### src/rtl/rwl_pkg.sv
`default_nettype none
// ============================================================================
// Module      : rwl_pkg
// Description : Shared types for the read-wordline pulse driver. Holds the
//               controller state encoding and the MODE input encodings.
// Revision    : 1.0 - initial release
// ============================================================================
package rwl_pkg;

  // Controller states: IDLE waits for START, DRIVE holds the wordlines high,
  // GAP forces the precharge low period.
  typedef enum logic [1:0] {
    ST_IDLE  = 2'd0,
    ST_DRIVE = 2'd1,
    ST_GAP   = 2'd2
  } rwl_state_t;

  // MODE input encodings.
  localparam logic MODE_SINGLE = 1'b0;  // one row decoded from ADDR
  localparam logic MODE_MULTI  = 1'b1;  // row pattern taken from MASK

endpackage
`default_nettype wire

### src/rtl/rwl_cells.sv
`default_nettype none
// ============================================================================
// Module      : BUFH_X3M_A12TR
// Description : Behavioural model of the library wordline buffer cell, so the
//               strip elaborates outside the physical flow.
// Ports       : A - buffer input
//               Y - buffer output
// Revision    : 1.0 - initial release
// ============================================================================
module BUFH_X3M_A12TR (
  input  logic A,
  output logic Y
);

  assign Y = A;

endmodule
`default_nettype wire

### src/rtl/rwl_decoder.sv
`default_nettype none
// ============================================================================
// Module      : rwl_decoder
// Description : Combinational row decoder. Produces the one-hot row vector
//               for ADDR and flags whether ADDR addresses an existing row.
// Ports       : addr   - row index
//               onehot - one-hot row vector (all zero when addr >= ROWS)
//               valid  - high when addr < ROWS
// Revision    : 1.0 - initial release
// ============================================================================
module rwl_decoder #(
  parameter int ROWS   = 16,
  parameter int ADDR_W = $clog2(ROWS)
) (
  input  logic [ADDR_W-1:0] addr,
  output logic [ROWS-1:0]   onehot,
  output logic              valid
);

  localparam logic [ADDR_W:0] c_ROWS = (ADDR_W+1)'(ROWS);

  genvar gi;
  generate
    for (gi = 0; gi < ROWS; gi++) begin : g_row
      assign onehot[gi] = (addr == ADDR_W'(gi));
    end
  endgenerate

  // One extra bit so the comparison holds when ROWS is a power of two.
  assign valid = ({1'b0, addr} < c_ROWS);

endmodule
`default_nettype wire

### src/rtl/rwl_pulse_driver.sv
`default_nettype none
// ============================================================================
// Module      : rwl_pulse_driver
// Description : Registered read-wordline driver strip. On an accepted START it
//               drives one decoded row or a mask pattern for max(PULSE_LEN,1)
//               cycles, holds all wordlines low for GAP_CYCLES cycles, then
//               pulses DONE. Malformed requests are rejected with ERR.
// Ports       : clk       - clock, rising edge
//               rst       - asynchronous active-high reset
//               start     - request strobe, sampled only while idle
//               mode      - 0: single row from addr, 1: pattern from mask
//               addr      - row index (mode 0)
//               mask      - row pattern (mode 1)
//               pulse_len - wordline-high cycles, 0 treated as 1
//               out       - registered, buffered read wordlines
//               busy      - request in flight
//               done      - one-cycle completion pulse
//               err       - one-cycle rejected-request pulse
// Revision    : 1.0 - initial release
// ============================================================================
module rwl_pulse_driver
  import rwl_pkg::*;
#(
  parameter int ROWS       = 16,
  parameter int ADDR_W     = $clog2(ROWS),
  parameter int PULSE_W    = 4,
  parameter int GAP_CYCLES = 1
) (
  input  logic               clk,
  input  logic               rst,
  input  logic               start,
  input  logic               mode,
  input  logic [ADDR_W-1:0]  addr,
  input  logic [ROWS-1:0]    mask,
  input  logic [PULSE_W-1:0] pulse_len,
  output logic [ROWS-1:0]    out,
  output logic               busy,
  output logic               done,
  output logic               err
);

  // A zero-cycle gap still needs a legal one-bit counter.
  localparam int GAP_W = (GAP_CYCLES > 0) ? $clog2(GAP_CYCLES + 1) : 1;
  localparam logic [GAP_W-1:0] c_GAP_LOAD =
    GAP_W'((GAP_CYCLES > 0) ? GAP_CYCLES - 1 : 0);

  rwl_state_t         r_state;
  logic [PULSE_W-1:0] r_pcnt;
  logic [GAP_W-1:0]   r_gcnt;
  logic [ROWS-1:0]    r_out;
  logic               r_busy;
  logic               r_done;
  logic               r_err;

  logic [ROWS-1:0]    w_onehot;
  logic               w_addr_ok;
  logic [ROWS-1:0]    w_pat;
  logic               w_valid;
  logic [PULSE_W-1:0] w_len_m1;

  rwl_decoder #(
    .ROWS   (ROWS),
    .ADDR_W (ADDR_W)
  ) u_dec (
    .addr   (addr),
    .onehot (w_onehot),
    .valid  (w_addr_ok)
  );

  assign w_pat    = (mode == MODE_MULTI) ? mask : w_onehot;
  assign w_valid  = (mode == MODE_MULTI) ? (mask != '0) : w_addr_ok;
  assign w_len_m1 = (pulse_len == '0) ? '0 : pulse_len - PULSE_W'(1);

  // The captured pattern lives directly in the output register, so the
  // wordlines never see a combinational path from the request inputs.
  always_ff @(posedge clk or posedge rst) begin
    if (rst) begin
      r_state <= ST_IDLE;
      r_pcnt  <= '0;
      r_gcnt  <= '0;
      r_out   <= '0;
      r_busy  <= 1'b0;
      r_done  <= 1'b0;
      r_err   <= 1'b0;
    end else begin
      r_done <= 1'b0;
      r_err  <= 1'b0;
      case (r_state)
        ST_IDLE: begin
          if (start) begin
            if (w_valid) begin
              r_out   <= w_pat;
              r_pcnt  <= w_len_m1;
              r_busy  <= 1'b1;
              r_state <= ST_DRIVE;
            end else begin
              r_err <= 1'b1;
            end
          end
        end
        ST_DRIVE: begin
          if (r_pcnt == '0) begin
            r_out <= '0;
            if (GAP_CYCLES > 0) begin
              r_gcnt  <= c_GAP_LOAD;
              r_state <= ST_GAP;
            end else begin
              r_busy  <= 1'b0;
              r_done  <= 1'b1;
              r_state <= ST_IDLE;
            end
          end else begin
            r_pcnt <= r_pcnt - PULSE_W'(1);
          end
        end
        ST_GAP: begin
          if (r_gcnt == '0) begin
            r_busy  <= 1'b0;
            r_done  <= 1'b1;
            r_state <= ST_IDLE;
          end else begin
            r_gcnt <= r_gcnt - GAP_W'(1);
          end
        end
        default: begin
          r_out   <= '0;
          r_busy  <= 1'b0;
          r_state <= ST_IDLE;
        end
      endcase
    end
  end

  genvar gi;
  generate
    for (gi = 0; gi < ROWS; gi++) begin : g_obuf
      BUFH_X3M_A12TR u_buf (
        .A (r_out[gi]),
        .Y (out[gi])
      );
    end
  endgenerate

  assign busy = r_busy;
  assign done = r_done;
  assign err  = r_err;

endmodule
`default_nettype wire
### config.mk
export PLATFORM = ihp-sg13g2
export DESIGN_NAME = rwl_pulse_driver
export DESIGN_NICKNAME = d
export VERILOG_FILES = /design/src/rtl/rwl_pkg.sv /design/src/rtl/rwl_cells.sv /design/src/rtl/rwl_decoder.sv /design/src/rtl/rwl_pulse_driver.sv
export SDC_FILE = /design/constraint.sdc
export NUM_CORES = 1
export LEC_CHECK = 0
export BUFFER_PORTS_ARGS = -buffer_cell sg13g2_buf_2
export CAP_MARGIN = 25
export CORE_MARGIN = 22
export CORE_UTILIZATION = 56
export CTS_CLUSTER_SIZE = 6
export DETAILED_ROUTE_END_ITERATION = 8
export GPL_ROUTABILITY_DRIVEN = 0
export GPL_TIMING_DRIVEN = 0
export PLACE_DENSITY = 0.85
export RECOVER_POWER = 50
export SLEW_MARGIN = 20
export SYNTH_ARGS = -nofsm -noshare
export SYNTH_HDL_FRONTEND = slang
export SYNTH_SLANG_ARGS = --single-unit
### constraint.sdc
create_clock -name clk -period 1.9 [get_ports clk]
set_clock_uncertainty 0.2 [all_clocks]
set_input_delay 0.38 -clock clk [delete_from_list [all_inputs] [get_ports clk]]
set_output_delay 0.38 -clock clk [all_outputs]
set_load 0.02 [all_outputs]
# Word-level counts from Yosys, hierarchy flattened
# Index checks and enable logic that the tools add are counted.
[word_totals] reg_bits=26 latch_bits=0 ramBits=0 mem_bits_ro=0 input_bits=28 out_inout_bits=19 elab_cells=74 mem_count=0
[op_classes] n_addsub=3 multipliers=0 div=0 n_lt_le_gt_ge=0 eq_ne=22 n_shift=0 n_mux=28 bitwise_logic=2 reduce_logical=12
[op_table] operator="$mux W16" n=4
[op_table] operator="$pmux W16 S3" n=1
[op_table] operator="$eq A4 B4 Y1 const B" n=8
[op_table] operator="$eq A4 B3 Y1 const B" n=4
[op_table] operator="$mux W4" n=4
[op_table] operator="$reduce_and A4 Y1" n=4
[op_table] operator="$reduce_bool A16 Y1" n=1
[op_table] operator="$logic_not A4 Y1" n=3
[op_table] operator="$mux W1" n=11
[op_table] operator="$ne A2 B2 Y1 const B" n=5
[op_table] operator="$eq A4 B2 Y1 const B" n=2
[op_table] operator="$mux W2" n=4
[op_table] operator="$pmux W4 S2" n=1
[op_table] operator="$sub A4 B1 Y4 const B" n=2
[op_table] operator="$pmux W2 S3" n=1
[op_table] operator="$eq A4 B1 Y1 const B" n=1
[op_table] operator="$reduce_bool A2 Y1" n=2
[op_table] operator="$pmux W1 S3" n=1
[op_table] operator="$eq A2 B1 Y1 const B" n=1
[op_table] operator="$eq A2 B2 Y1 const B" n=1
[op_table] operator="$logic_not A2 Y1" n=1
[op_table] operator="$not A1 Y1" n=2
[op_table] operator="$pmux W1 S2" n=1
[op_table] operator="$reduce_and A2 Y1" n=1
[op_table] operator="$sub A1 B1 Y1 const B" n=1

# Longest topological paths before layout
# Gate-level depths: netlist (run 1).
[depth] word_depth=5 depth_mapped=7 mapped_depth_nobuf=5

# Modules after synthesis
# A second synthesis (run 1) with hierarchy kept.
[hier_totals] cells_unflattened=198 hier_area_um2=3033.7
[by_module_without_submodules] module="rwl_pulse_driver" instances=1 cells_per_inst=158 area_each_um2=2663.5 seq_area_each_um2=1224.7
[by_module_without_submodules] module="rwl_decoder" instances=1 cells_per_inst=24 area_each_um2=254.0 seq_area_each_um2=0.0
[by_module_without_submodules] module="BUFH_X3M_A12TR" instances=16 cells_per_inst=1 area_each_um2=7.3 seq_area_each_um2=0.0

# Worst setup path before layout (run 1)
# Ideal clock, no wire load.
[synth_timing] path_type="input -> register" from="in mask[10]" to="reg r_pcnt[3]" setup_time_ps=132 arrival_ps=1105 t_required_ps=1568 setup_slack_ps=463 cell_stages=7 n_path_buf=2 cell_sequence="nor4_2 -> nand4_1 -> nor2_1 -> or2_2 -> buf_8 -> buf_16 -> a22oi_1"
[synth_via] elab_chain_len=4
[synth_rtl] item="from (decl)" line_no="rwl_pulse_driver.sv:34" source="input logic [ROWS-1:0] mask,"
[synth_rtl] item="$reduce_bool A16 Y1" line_no="rwl_pulse_driver.sv:71" source="assign w_valid = (mode == MODE_MULTI) ? (mask != '0) : w_addr_ok;"
[synth_rtl] item="$mux W1" line_no="rwl_pulse_driver.sv:71"
[synth_rtl] item="$ne A2 B2 Y1 (no line)"
[synth_rtl] item="$reduce_and A4 Y1 (no line)"
[synth_rtl] item="to (signal assigned)" line_no="rwl_pulse_driver.sv:93" source="r_pcnt <= w_len_m1;"
[synth_rtl] item="to (signal assigned)" line_no="rwl_pulse_driver.sv:113" source="r_pcnt <= r_pcnt - PULSE_W'(1);"
[synth_rtl] item="to (decl)" line_no="rwl_pulse_driver.sv:48" source="logic [PULSE_W-1:0] r_pcnt;"
# No other way between the ends.
# A chain may end at the register's enable or synchronous reset.

# Worst setup path in the final report (run 1)
[layout_timing] from="in mask[10]" to="reg r_out[11]"
[layout_via] elab_chain_len=4
[layout_rtl] item="$reduce_bool A16 Y1" line_no="rwl_pulse_driver.sv:71"
[layout_rtl] item="$mux W1" line_no="rwl_pulse_driver.sv:71"
[layout_rtl] item="$ne A2 B2 Y1 (no line)"
[layout_rtl] item="$reduce_and A4 Y1 (no line)"
[layout_rtl] item="to (signal assigned)" line_no="rwl_pulse_driver.sv:92" source="r_out <= w_pat;"
[layout_rtl] item="to (decl)" line_no="rwl_pulse_driver.sv:50" source="logic [ROWS-1:0] r_out;"
# No other way between the ends.

==> qor.txt, run 1 <==
share of layout cells above drive strength 1: 20.6%
Post-DP Area: 0.00311 sq mm
multi-input logic area: 0.00110 sq mm
Layout Area Growth over Synthesis: 19.8%
DRT antenna net count: 0
post-synthesis cell type count: 25
WP data arrival: 1630 ps
commonest cells in the netlist: 25 x dfrbpq_1, 24 x o21ai_1, 21 x a21oi_1, 21 x nand2_1, 19 x buf_1
RSZ-0062 raised after global routing: no
most frequent cell after synthesis: dfrbpq_1
VDD IR max: 0.00388 V
f_max: 0.574 GHz
crit path launch type: input port
routed vias/inst: 6.04
# Max-Cap Violations: 0
Detail Placement HPWL: 4840 um
Gates resized, CTS repair: 0
Clock Root Buffer: buf_2
Seq/Total Area, Yosys: 46.5%
Syn Inst Count: 180
global route overflow: 0
critical path required time: 1780 ps
Leakage: 91.2 nW
Die Span X: 113 um
Total Neg Setup Slack: 0 ps
GR Metal2 Demand/Resource: 18.4%
vias in the first global route: 1430
grt Metal3 use: 9.02%
YS warnings: 1
Die Ht: 113 um
design area: 0.00315 sq mm
crit path kind: input port to flip-flop
cell taking the most area after synthesis: dfrbpq_1
GRT Max-Usage Layer: Metal2
CP Max Fanout: 8
GRT Util Overall: 6.54%
core area: 0.00438 sq mm
CTS Buf Count: 5
fin crit share: 91.7%
Clock transition at path regs: 60 ps
top-area cell type share of the netlist area: 46.5%
Post-CTS Hold Buffers: 0
FP Rows: 17
drt total wl: 5880 um
max-fanout violation count: 0
IO Port Bufs: 45
Metal4 Use GR: 0%
post-synthesis cell area: 0.00263 sq mm
DR iter-0 viols: 71
Setup crit end kind: flip-flop
Syn Area/Cell: 14.6 sq um
die area: 0.0127 sq mm
initial antenna violation count: 0
FF/Latch Area: 0.00122 sq mm
Post-synth top flop: dfrbpq_1
Pins Over Slew Limit: 0
CTS tree: done
# Taps: 0
largest net degree at the start of global routing: 9
Max Buffers Root-to-Sink: 2
Sink Count: 25
Via Count: 1467
# setup viols final: 0
Power Dens Cells: 602 mW/mm^2
status: completed
IO Pins: 47
Starting Density: 60.1%
Tmin final: 1740 ps
# diodes: 0
TritonRoute pass-1 iters: 4
Seq cells post-synth: 25
Least-Margin Pin Slew: 280 ps
Synth area leaders: dfrbpq_1 47%, o21ai_1 8.3%, a21oi_1 7.2%
# DRC: 0
worst hold path class: flip-flop to flip-flop
WL/cell: 24.2 um
slew margin rel.: 88.8%
H-tree depth: 2
syn nets: 208
postcts setup bufs: 0
Final nets: 270
Final Hold Viols: 0
first-pass GRT wire length: 9010 um
Clock Latency Late Sink: 210 ps
# fillers: 227
## area by class of cell
class,count,area share (%)
plain buffers,24,7.88
multi-input cells,123,35.0
clock inverters,3,0.518
inverters,8,1.38
clock buffers,5,1.44
flip-flops and latches,25,38.8
repair buffers,55,14.9
## sequential cells by signal (all words and copies together) (netlist names)
| name | cells |
|---|---|
| err | 1 |
| busy | 1 |
| r_state | 2 |
| done | 1 |
| r_out | 16 |
| r_pcnt | 4 |
## metrics by stage
| step | instances | util (%) | power [W] | hold WS (ps) | setup WS [ps] |
|---|---|---|---|---|---|
| floorplan | 180 | - | 0.00151 | 60.5 | 463 |
| global placement | 225 | 69.4 | 0.00172 | 69.6 | 268 |
| detailed placement | 235 | 71.1 | 0.00175 | 76.0 | 41.4 |
| CTS | 243 | 72.5 | 0.00191 | 94.8 | 260 |
| global route | 243 | 72.0 | 0.00200 | 113 | 80.7 |
| finish | 243 | 72.0 | 0.00190 | 90.8 | 157 |
## worst paths after layout
| check | from | endpoint | slack [ps] | cells past startpoint |
|---|---|---|---|---|
| worst max-delay path | mask[10] | r_out[11] | 160 | 9 |
| worst min-delay path | r_out[12] | r_out[12] | 90 | 2 |
| worst max register to register | r_state[0] | r_out[9] | 270 | 8 |
| worst min register to register | r_out[12] | r_out[12] | 90 | 2 |
| max in group asynchronous | rst | r_out[12] | 910 | 4 |
| min in group asynchronous | rst | r_out[1] | 440 | 4 |
## cells in the final DEF (no fill, tap or decap), types with 3 or more instances in the layout
cell type / count
inv_1: 11
nor3_1: 15
buf_2: 46
nand3_1: 3
nand2_1: 21
buf_1: 35
nor2_1: 11
nor4_1: 8
dfrbpq_1: 25
a21oi_1: 21
nand2b_1: 6
o21ai_1: 24
## critical path, stage by stage
cell	delay, ps
buf_2	60
nor4_1	220
nand4_1	220
nor2_1	150
or2_2	140
buf_8	90
buf_16	70
buf_1	180
o21ai_1	110
## metal layers
metal,routed length (um),vias to the layer above
Metal1,-,755
Metal2,3350,665
Metal3,2340,47
Metal4,179,0
Metal5,0,-
## power by group
group	internal [W]	switching, W
clock	0.0000577	0.000113
combinational	0.000292	0.000377
sequential	0.000982	0.0000763
## logic make-up after synthesis
family	Yosys count	share of synthesized area (%)
buffers and inverters	32	11.1
and+or+nand+nor	73	24.5
DFF	25	46.5
AOI/OAI and AO/OA	50	17.9
(Power assumes the default switching activity.)
==> run 2, diff against run 1 <==
- RECOVER_POWER: 50 -> not set
==> run 2 against run 1 <==
Compared with the run above: first-iteration DRC count is 9.9% higher; register-to-register slack about the same; combinational power increased by 1%; sequential power is essentially flat; critical path type unchanged; via count up 2.1%; hold slack about the same; worst setup slack better by 72 ps; global-route usage did not move; highest routed layer unchanged.
==> qor.txt, run 2 (synthesized netlist as in run 1, its figures left out) <==
status: completed
crit path launch type: input port
Post-CTS Hold Buffers: 0
Die Ht: 113 um
TritonRoute pass-1 iters: 4
Starting Density: 60.1%
FP Rows: 17
Tmin final: 1670 ps
Worst R2R Path Depth: 8
Finished Layout Cells: 243
largest net degree at the start of global routing: 9
critical path required time: 1780 ps
crit path kind: input port to flip-flop
share of layout cells above drive strength 1: 23.5%
GRT Util Overall: 6.54%
Post-DP Area: 0.00311 sq mm
global route overflow: 0
CTS Buf Count: 5
Setup crit end kind: flip-flop
WL/cell: 24.2 um
Leakage: 91.0 nW
DRT antenna net count: 0
vias in the first global route: 1430
Final nets: 270
drt total wl: 5890 um
core area: 0.00438 sq mm
Clock Latency Late Sink: 210 ps
max reg flops: 16
# DRC: 0
CTS tree: done
largest register by flop count: r_out
Die Span X: 113 um
VDD IR max: 0.00389 V
fin crit share: 88.0%
Worst R2R Start: r_state[0]
critical path's largest stage delay: 200 ps
Sink Count: 25
worst hold path class: flip-flop to flip-flop
WP data arrival: 1550 ps
hold path endpoint: r_out[12]
most common cell after layout, fill and taps aside: buf_2
WHS Path Cells: 2
placed cells: 235
first-pass GRT wire length: 9010 um
Layout Area Growth over Synthesis: 20.6%
hold wc startpoint: r_out[12]
max-fanout violation count: 0
Final Hold Viols: 0
Power Dens Cells: 600 mW/mm^2
worst flop-to-flop path endpoint: r_out[9]
CP Max Fanout: 8
Gates resized, CTS repair: 0
Total Neg Setup Slack: 0 ps
DR WL Metal4: 298 um
postcts setup bufs: 0
# Taps: 0
design area: 0.00318 sq mm
# Max-Cap Violations: 0
# diodes: 0
Detail Placement HPWL: 4840 um
Critical Path, Cell by Cell: buf_2, nor4_2, nand4_1, nor2_1, or2_2, buf_8, buf_16, buf_1, o21ai_1
initial antenna violation count: 0
Via Count: 1498
Final Power: 0.00191 W
most frequent cells in the layout: 52 x buf_2, 29 x buf_1, 25 x dfrbpq_1, 24 x o21ai_1
Clock Root Buffer: buf_2
DR WL Metal3: 2350 um
Final Util: 72.5%
IO Pins: 47
biggest registers after layout: r_out x16, r_pcnt x4, r_state x2
die area: 0.0127 sq mm
Clock transition at path regs: 60 ps
# setup viols final: 0
slowest stage cell, crit path: nand4_1
Least-Margin Pin Slew: 286 ps
slew margin rel.: 88.6%
IO Port Bufs: 45
routed vias/inst: 6.16
H-tree depth: 2
Metal2 WL: 3240 um
f_max: 0.598 GHz
Max Buffers Root-to-Sink: 2
RSZ-0062 raised after global routing: no
reg2reg setup slack: 270 ps
DR iter-0 viols: 78
Pins Over Slew Limit: 0
-- run 2: worst max path at each step --
stage | from | end | slack, ps | depth (start not counted)
3_3_place_gp | mask[2] | r_pcnt[3] | 270 | 8
2_1_floorplan | mask[10] | r_pcnt[3] | 460 | 7
3_5_place_dp | mask[10] | r_pcnt[3] | 40 | 9
5_1_grt | r_state[0] | r_out[9] | 150 | 8
6_report | mask[10] | r_out[11] | 230 | 9
4_1_cts | mask[10] | r_out[11] | 260 | 9
-- run 2: per-stage QoR --
step	setup slack [ps]	hold slack, ps
finish	229	90.7
global route	153	113
CTS	260	94.8
detailed placement	41.4	76.0
global placement	268	69.6
floorplan	463	60.5
-- run 2: critical path, delay by kind of cell --
kind,cells,cell delay (ps)
simple gates,4,660
buf+inv,4,410
compound gates,1,110
-- run 2: cell type report --
| class | count | area [sq um] |
|---|---|---|
| plain buffers | 24 | 249 |
| clock buffers | 5 | 45.4 |
| clock inverters | 3 | 16.3 |
| fillers | 222 | 1200 |
| inverters | 8 | 43.5 |
| multi-input cells | 123 | 1120 |
| flip-flops and latches | 25 | 1220 |
| repair buffers | 55 | 481 |
-- run 2: report_power, final --
part | total (W) | internal (W) | switching, W
Clock | 0.000170 | 0.0000577 | 0.000112
Sequential | 0.00106 | 0.000982 | 0.0000763
Combinational | 0.000677 | 0.000299 | 0.000378
-- run 2: metal layers --
layer / up-vias / part of all wire (%) / track usage, %
Metal2: 676 / 55 / 18.4
Metal4: 0 / 5.1 / 0
Metal1: 757 / - / -
Metal5: - / 0 / 0
Metal3: 65 / 40 / 9.02
